--- src/rtl/glitch_pkg.sv ---
// Shared types and constants for the clock-glitch sweep sequencer.
package glitch_pkg;

    typedef enum logic [2:0] {
        StIdle,
        StRstCard,
        StArm,
        StGlitch,
        StCool,
        StAdvance,
        StDone
    } state_e;

    localparam logic [2:0] CFG_CLK_START = 3'd0;
    localparam logic [2:0] CFG_CLK_STOP  = 3'd1;
    localparam logic [2:0] CFG_CLK_STEP  = 3'd2;
    localparam logic [2:0] CFG_IO_TARGET = 3'd3;
    localparam logic [2:0] CFG_PULSE_W   = 3'd4;
    localparam logic [2:0] CFG_REPEATS   = 3'd5;
    localparam logic [2:0] CFG_TIMEOUT   = 3'd6;
    localparam logic [2:0] CFG_COOLDOWN  = 3'd7;

    // Cycles the card is held in reset at the start of every attempt.
    localparam int unsigned RST_HOLD = 16;

endpackage

--- src/rtl/glitch_pulse_gen.sv ---
// Glitch pulse generator: drives the glitch for max(pulse_w,1) cycles after a fire.
module glitch_pulse_gen #(
    parameter int unsigned PW = 8
) (
    input  logic          i_clk,
    input  logic          i_rst,
    input  logic          i_clear,
    input  logic          i_fire,
    input  logic [PW-1:0] i_pulse_w,
    output logic          o_glitch,
    output logic          o_pulse_done
);

    logic [PW-1:0] r_cnt;

    always_ff @(posedge i_clk or posedge i_rst) begin
        if (i_rst) begin
            r_cnt <= '0;
        end else if (i_clear) begin
            r_cnt <= '0;
        end else if (i_fire) begin
            r_cnt <= (i_pulse_w == '0) ? PW'(1) : i_pulse_w;
        end else if (r_cnt != '0) begin
            r_cnt <= r_cnt - PW'(1);
        end
    end

    assign o_glitch     = (r_cnt != '0);
    // Asserted during the final glitch cycle so the sequencer leaves in step with the pulse.
    assign o_pulse_done = (r_cnt == PW'(1));

endmodule

--- src/rtl/glitch_sweep_sequencer.sv ---
// Clock-glitch sweep sequencer: reset card, arm, glitch on trigger, cool down, advance offset.
module glitch_sweep_sequencer
    import glitch_pkg::*;
#(
    parameter int unsigned CW = 32,
    parameter int unsigned PW = 8,
    parameter int unsigned RW = 8
) (
    input  logic          i_sc_clk,
    input  logic          i_sc_reset,
    input  logic          i_cfg_we,
    input  logic [2:0]    i_cfg_addr,
    input  logic [CW-1:0] i_cfg_wdata,
    input  logic          i_start,
    input  logic          i_abort,
    input  logic          i_trig_fired,
    output logic          o_card_rst_n,
    output logic [CW-1:0] o_io_edge_target,
    output logic [CW-1:0] o_clk_edge_target,
    output logic          o_glitch,
    output logic          o_busy,
    output logic          o_done,
    output logic [15:0]   o_miss_count
);

    state_e        r_state, w_state_d;
    logic [CW-1:0] r_clk_start, r_clk_stop, r_clk_step, r_io_target, r_timeout, r_cooldown;
    logic [PW-1:0] r_pulse_w;
    logic [RW-1:0] r_repeats, r_rep;
    logic [CW-1:0] r_cnt, r_offset;
    logic          r_trig_q, r_done;
    logic [15:0]   r_miss;

    logic          w_trig_edge, w_timeout, w_cool_last, w_pulse_done;
    logic          w_rep_more, w_sweep_end, w_go, w_cfg_wr, w_fire, w_miss_inc;
    logic [RW:0]   w_rep_inc;
    logic [RW-1:0] w_rep_lim;
    logic [CW:0]   w_next;

    assign w_trig_edge = i_trig_fired && !r_trig_q;
    assign w_timeout   = (r_timeout != '0) && (r_cnt == r_timeout - CW'(1));
    assign w_cool_last = (r_cooldown == '0) || (r_cnt == r_cooldown - CW'(1));
    assign w_rep_inc   = {1'b0, r_rep} + (RW + 1)'(1);
    assign w_rep_lim   = (r_repeats == '0) ? RW'(1) : r_repeats;
    assign w_rep_more  = (w_rep_inc < {1'b0, w_rep_lim});
    // One extra bit so a wrap past the top of the offset range ends the sweep.
    assign w_next      = {1'b0, r_offset} + {1'b0, r_clk_step};
    assign w_sweep_end = (r_clk_step == '0) || (w_next > {1'b0, r_clk_stop});
    assign w_go        = (r_state == StIdle) && i_start && !i_abort;
    assign w_cfg_wr    = (r_state == StIdle) && i_cfg_we;
    assign w_fire      = (r_state == StArm) && w_trig_edge && !i_abort;
    assign w_miss_inc  = (r_state == StArm) && !w_trig_edge && w_timeout && !i_abort;

    always_comb begin
        w_state_d = r_state;
        case (r_state)
            StIdle:    if (i_start) w_state_d = StRstCard;
            StRstCard: if (r_cnt == CW'(RST_HOLD - 1)) w_state_d = StArm;
            StArm: begin
                if (w_trig_edge)    w_state_d = StGlitch;
                else if (w_timeout) w_state_d = StCool;
            end
            StGlitch:  if (w_pulse_done) w_state_d = StCool;
            StCool:    if (w_cool_last) w_state_d = StAdvance;
            StAdvance: w_state_d = (!w_rep_more && w_sweep_end) ? StDone : StRstCard;
            StDone:    w_state_d = StIdle;
            default:   w_state_d = StIdle;
        endcase
        if (i_abort) w_state_d = StIdle;
    end

    always_ff @(posedge i_sc_clk or posedge i_sc_reset) begin
        if (i_sc_reset) r_state <= StIdle;
        else            r_state <= w_state_d;
    end

    always_ff @(posedge i_sc_clk or posedge i_sc_reset) begin
        if (i_sc_reset) begin
            r_clk_start <= '0;
            r_clk_stop  <= '0;
            r_clk_step  <= '0;
            r_io_target <= '0;
            r_pulse_w   <= '0;
            r_repeats   <= '0;
            r_timeout   <= '0;
            r_cooldown  <= '0;
            r_cnt       <= '0;
            r_offset    <= '0;
            r_rep       <= '0;
            r_trig_q    <= 1'b0;
            r_done      <= 1'b0;
            r_miss      <= '0;
        end else begin
            r_trig_q <= i_trig_fired;
            // Per-state cycle counter restarts on every state change.
            r_cnt    <= ((w_state_d != r_state) || (r_state == StIdle)) ? '0 : r_cnt + CW'(1);
            if (w_cfg_wr) begin
                case (i_cfg_addr)
                    CFG_CLK_START: r_clk_start <= i_cfg_wdata;
                    CFG_CLK_STOP:  r_clk_stop  <= i_cfg_wdata;
                    CFG_CLK_STEP:  r_clk_step  <= i_cfg_wdata;
                    CFG_IO_TARGET: r_io_target <= i_cfg_wdata;
                    CFG_PULSE_W:   r_pulse_w   <= i_cfg_wdata[PW-1:0];
                    CFG_REPEATS:   r_repeats   <= i_cfg_wdata[RW-1:0];
                    CFG_TIMEOUT:   r_timeout   <= i_cfg_wdata;
                    CFG_COOLDOWN:  r_cooldown  <= i_cfg_wdata;
                endcase
            end
            if (w_go) begin
                r_offset <= r_clk_start;
                r_rep    <= '0;
                r_done   <= 1'b0;
                r_miss   <= '0;
            end
            if (w_miss_inc && (r_miss != 16'hFFFF)) r_miss <= r_miss + 16'd1;
            if ((r_state == StAdvance) && !i_abort) begin
                if (w_rep_more) begin
                    r_rep <= w_rep_inc[RW-1:0];
                end else begin
                    r_rep <= '0;
                    if (!w_sweep_end) r_offset <= w_next[CW-1:0];
                end
            end
            if (w_state_d == StDone) r_done <= 1'b1;
        end
    end

    glitch_pulse_gen #(
        .PW (PW)
    ) u_pulse_gen (
        .i_clk        (i_sc_clk),
        .i_rst        (i_sc_reset),
        .i_clear      (i_abort),
        .i_fire       (w_fire),
        .i_pulse_w    (r_pulse_w),
        .o_glitch     (o_glitch),
        .o_pulse_done (w_pulse_done)
    );

    assign o_card_rst_n      = (r_state != StRstCard);
    assign o_busy            = (r_state != StIdle);
    assign o_done            = r_done;
    assign o_miss_count      = r_miss;
    assign o_io_edge_target  = r_io_target;
    assign o_clk_edge_target = (r_state == StIdle) ? r_clk_start : r_offset;

endmodule

--- config.mk ---
export PLATFORM = ihp-sg13g2
export DESIGN_NAME = glitch_sweep_sequencer
export DESIGN_NICKNAME = d
export VERILOG_FILES = /design/src/rtl/glitch_pkg.sv /design/src/rtl/glitch_pulse_gen.sv /design/src/rtl/glitch_sweep_sequencer.sv
export SDC_FILE = /design/constraint.sdc
export NUM_CORES = 1
export LEC_CHECK = 0
export BUFFER_PORTS_ARGS = -buffer_cell sg13g2_buf_2
export CAP_MARGIN = 20
export CORE_ASPECT_RATIO = 0.5
export CORE_UTILIZATION = 55
export CTS_BUF_LIST = sg13g2_buf_2 sg13g2_buf_4 sg13g2_buf_8
export DETAILED_ROUTE_END_ITERATION = 8
export GPL_TIMING_DRIVEN = 0
export PLACE_DENSITY_LB_ADDON = 0.2
export REMOVE_ABC_BUFFERS = 1
export SETUP_SLACK_MARGIN = 0.05
export SLEW_MARGIN = 40
export SYNTH_ARGS = -nofsm -noshare
export SYNTH_HDL_FRONTEND = slang
export SYNTH_HIERARCHICAL = 1
export SYNTH_SLANG_ARGS = --single-unit
--- constraint.sdc ---
create_clock -name i_sc_clk -period 6.4 [get_ports i_sc_clk]
set_input_delay 0.32 -clock i_sc_clk [delete_from_list [all_inputs] [get_ports i_sc_clk]]
set_output_delay 0.32 -clock i_sc_clk [all_outputs]
set_load 0.01 [all_outputs]
==> out/results.ini <==
[clock_tree]
cts_buffers=48
cts_tree=done
cts.path.max_buffers=3
cts-resized-gates=0
clk_latency_ns=0.31
cts_setup_buffers=0
clk_pin_slew_ns=0.04
hold_buffers=0
root_buffer=buf_8
cts.sinks=309
htreeDepth=3

[finish]
diodes=0
area_delta_synth_final_pct=2.37
layout.nets=2498
instances_no_fill=2457
drive_gt1_share_pct=7.86

[job]
maxCapViolations=0

[timing]
fin_crit_sh_pct=70.2
drv_slew=0
setup_slack_ns=1.91
fin_hold_ws_ns=0.114
timing_hold_violations_final=0
tightest_slew_ns=0.956
rsz0062_at_grt=false
setup_viol=0
clock_skew_ns=0.0144
fanout_violations=0
max_freq_mhz=223
max_slew_margin_pct=61.9
fin_tns_setup_ns=0
finalCriticalPeriod_ns=4.49

[power_and_ir_drop]
cellInternalPower_uw=4530
comb_power_share_pct=30.6
ir_drop_v=0.00272
seq_power_share_pct=52.5
clockPowerShare_pct=16.9
finalPower_uw=6420
power.switching_uw=1880
p_leak_uw=1.98
swShare_pct=29.4
powerDensity_mw_per_mm2=168

[worst_setup_path]
critPathArrivalTime_ns=4.64
cp-startpoint=r_offset[1]
r2r_slack_ns=1.91
regToRegStartpoint=r_offset[1]
worst-r2r-cell-count=18
crit_required_ns=6.55
cp_slowest_cell=nor2_1
max_stage_delay_ns=0.55
path_class=register to register
path_max_fanout=8
path_delay_family=compound AO/OA/AOI/OAI gates
start_kind=register
cp_cell_sequence=buf_1 -> nor2_1 -> o21ai_1 -> a22oi_1 -> buf_1 -> buf_1 -> o21ai_1 -> o21ai_1 -> a21oi_1 -> xor2_1 -> a21oi_1 -> nand4_1 -> nor4_1 -> a221oi_1 -> o21ai_1 -> nand2_1 -> nor2_1 -> a221oi_1
worst_path_most_repeated_cell=o21ai_1
path_depth=18
endpoint=r_offset[6]
end_kind=register
critical_path_buf_inv_count=3
r2r_end=r_offset[6]

[die]
taps=0
die_h_microns=219
coreArea_sq_mm=0.0668
die_w_microns=404
start_util_pct=55.9
dieArea_sq_mm=0.0885
rows=48
boundaryPins=125

[synthesis]
yosysTopAreaCellShare_pct=40.5
synth-compound-area-share_pct=12.4
netlist_instances=2426
ys_types=37
synth_area_leader_cell=dfrbpq_1
ys_top_cells_by_area=dfrbpq_1 (41%), mux2_1 (11%), o21ai_1 (5.1%)
syn_area_per_cell_sq_um=15.4
yosys.area_share.simple_pct=20.1
ys_ff_latch=309
synth_xor_area_share_pct=7.31
seq_area_frac_synth_pct=40.5
yosysMostFrequentCell=dfrbpq_1
synth_comb_area_leader=simple AND/OR/NAND/NOR gates
synthMuxAreaShare_pct=10.9
syn_area_sq_mm=0.0374
ys.flop_type=dfrbpq_1
synth_commonest_cells=dfrbpq_1 (309), buf_1 (232), mux2_1 (223), o21ai_1 (212), nor2_1 (179)
synth_warnings=4

[global_route]
grt_pass1_vias=17100
grt_start_max_net_pins=9
gr-total-overflow=0
antenna_found_initial=0
grt_pass1_wl_microns=123000
grt.total_usage_pct=11.8

[outcome]
status=finished, final reports clean

[placed_design]
place_congestion=0.485
dp_hpwl_microns=63600
dp_cells=2407
io_buffer_count=124
pre_cts_ws_ns=1.89

[route]
wl_microns=81700
drt_iter0_markers=928
dr_total_vias=17000
routedWlPerCell_microns=33.3
wl_metal4_microns=2910
drc=0
firstDrtPassIters=5
route.metal3.wl_microns=38800
antenna_left=0
vias_per_cell=6.91
metal2Wirelength_microns=40000

[worst_hold_path]
worst_hold_path_type=input port to register

## worst min path at each step
stage / from / cells after the start / to / slack, ns
floorplan: r_rep[2] / 2 / r_rep[2] / 0.28
global placement: r_rep[2] / 2 / r_rep[2] / 0.30
detailed placement: o_miss_count[8] / 2 / o_miss_count[8] / 0.31
CTS: i_trig_fired / 1 / r_trig_q / 0.08
global route: i_trig_fired / 1 / r_trig_q / 0.06
finish: i_trig_fired / 1 / r_trig_q / 0.11
## sequential cells by signal (all words and copies together) (netlist names), 16 cells and up
signal / cells
r_clk_start: 32
o_io_edge_target: 32
r_cnt: 32
r_clk_step: 32
r_timeout: 32
r_clk_stop: 32
r_cooldown: 32
r_offset: 32
o_miss_count: 16
## per-layer routing
| layer | up-vias | part of all wire [%] | GRT usage, % |
|---|---|---|---|
| Metal2 | 7978 | 49 | 27.7 |
| Metal1 | 8550 | - | - |
| Metal3 | 449 | 48 | 20.2 |
| Metal4 | 6 | 3.6 | 0.106 |
| Metal5 | - | 0.042 | 0 |
## stage by stage
stage / utilization [%] / instance area (sq um)
3_5_place_dp: 55.5 / 37100
5_1_grt: 57.2 / 38200
2_1_floorplan: - / 34600
4_1_cts: 57.2 / 38200
3_3_place_gp: 53.5 / 35700
6_report: 57.2 / 38200
## kinds of logic after synthesis
kind of cell	after synthesis
buffers and inverters	424
AO/OA/AOI/OAI	454
XOR/XNOR	188
AND/OR/NAND/NOR	827
flip-flops	309
multiplexers	224
## final cells by class
| type | count | area [sq um] |
|---|---|---|
| fillers | 3606 | 28600 |
| flip-flops and latches | 309 | 15100 |
| repair buffers | 310 | 2470 |
| inverters | 95 | 517 |
| clock buffers | 50 | 1180 |
| multi-input cells | 1693 | 18900 |
## cell usage in the layout (no fill, tap or decap), drive strengths merged, types with 87 or more instances in the layout
cell type,count
inv,95
a21oi,114
nand2,151
nor2,181
nor3,87
o21ai,212
buf,360
mux2,224
xnor2,111
dfrbpq,309
## power groups by stage
stage	sequential, uW	combinational [uW]	clock, uW
after global routing	3410	2150	1160
after detailed placement	3390	1930	0
after global placement	3510	1790	0
final	3370	1960	1090
after CTS	3370	1940	1090
after floorplan	3410	1370	0
(Power assumes the default switching activity.)
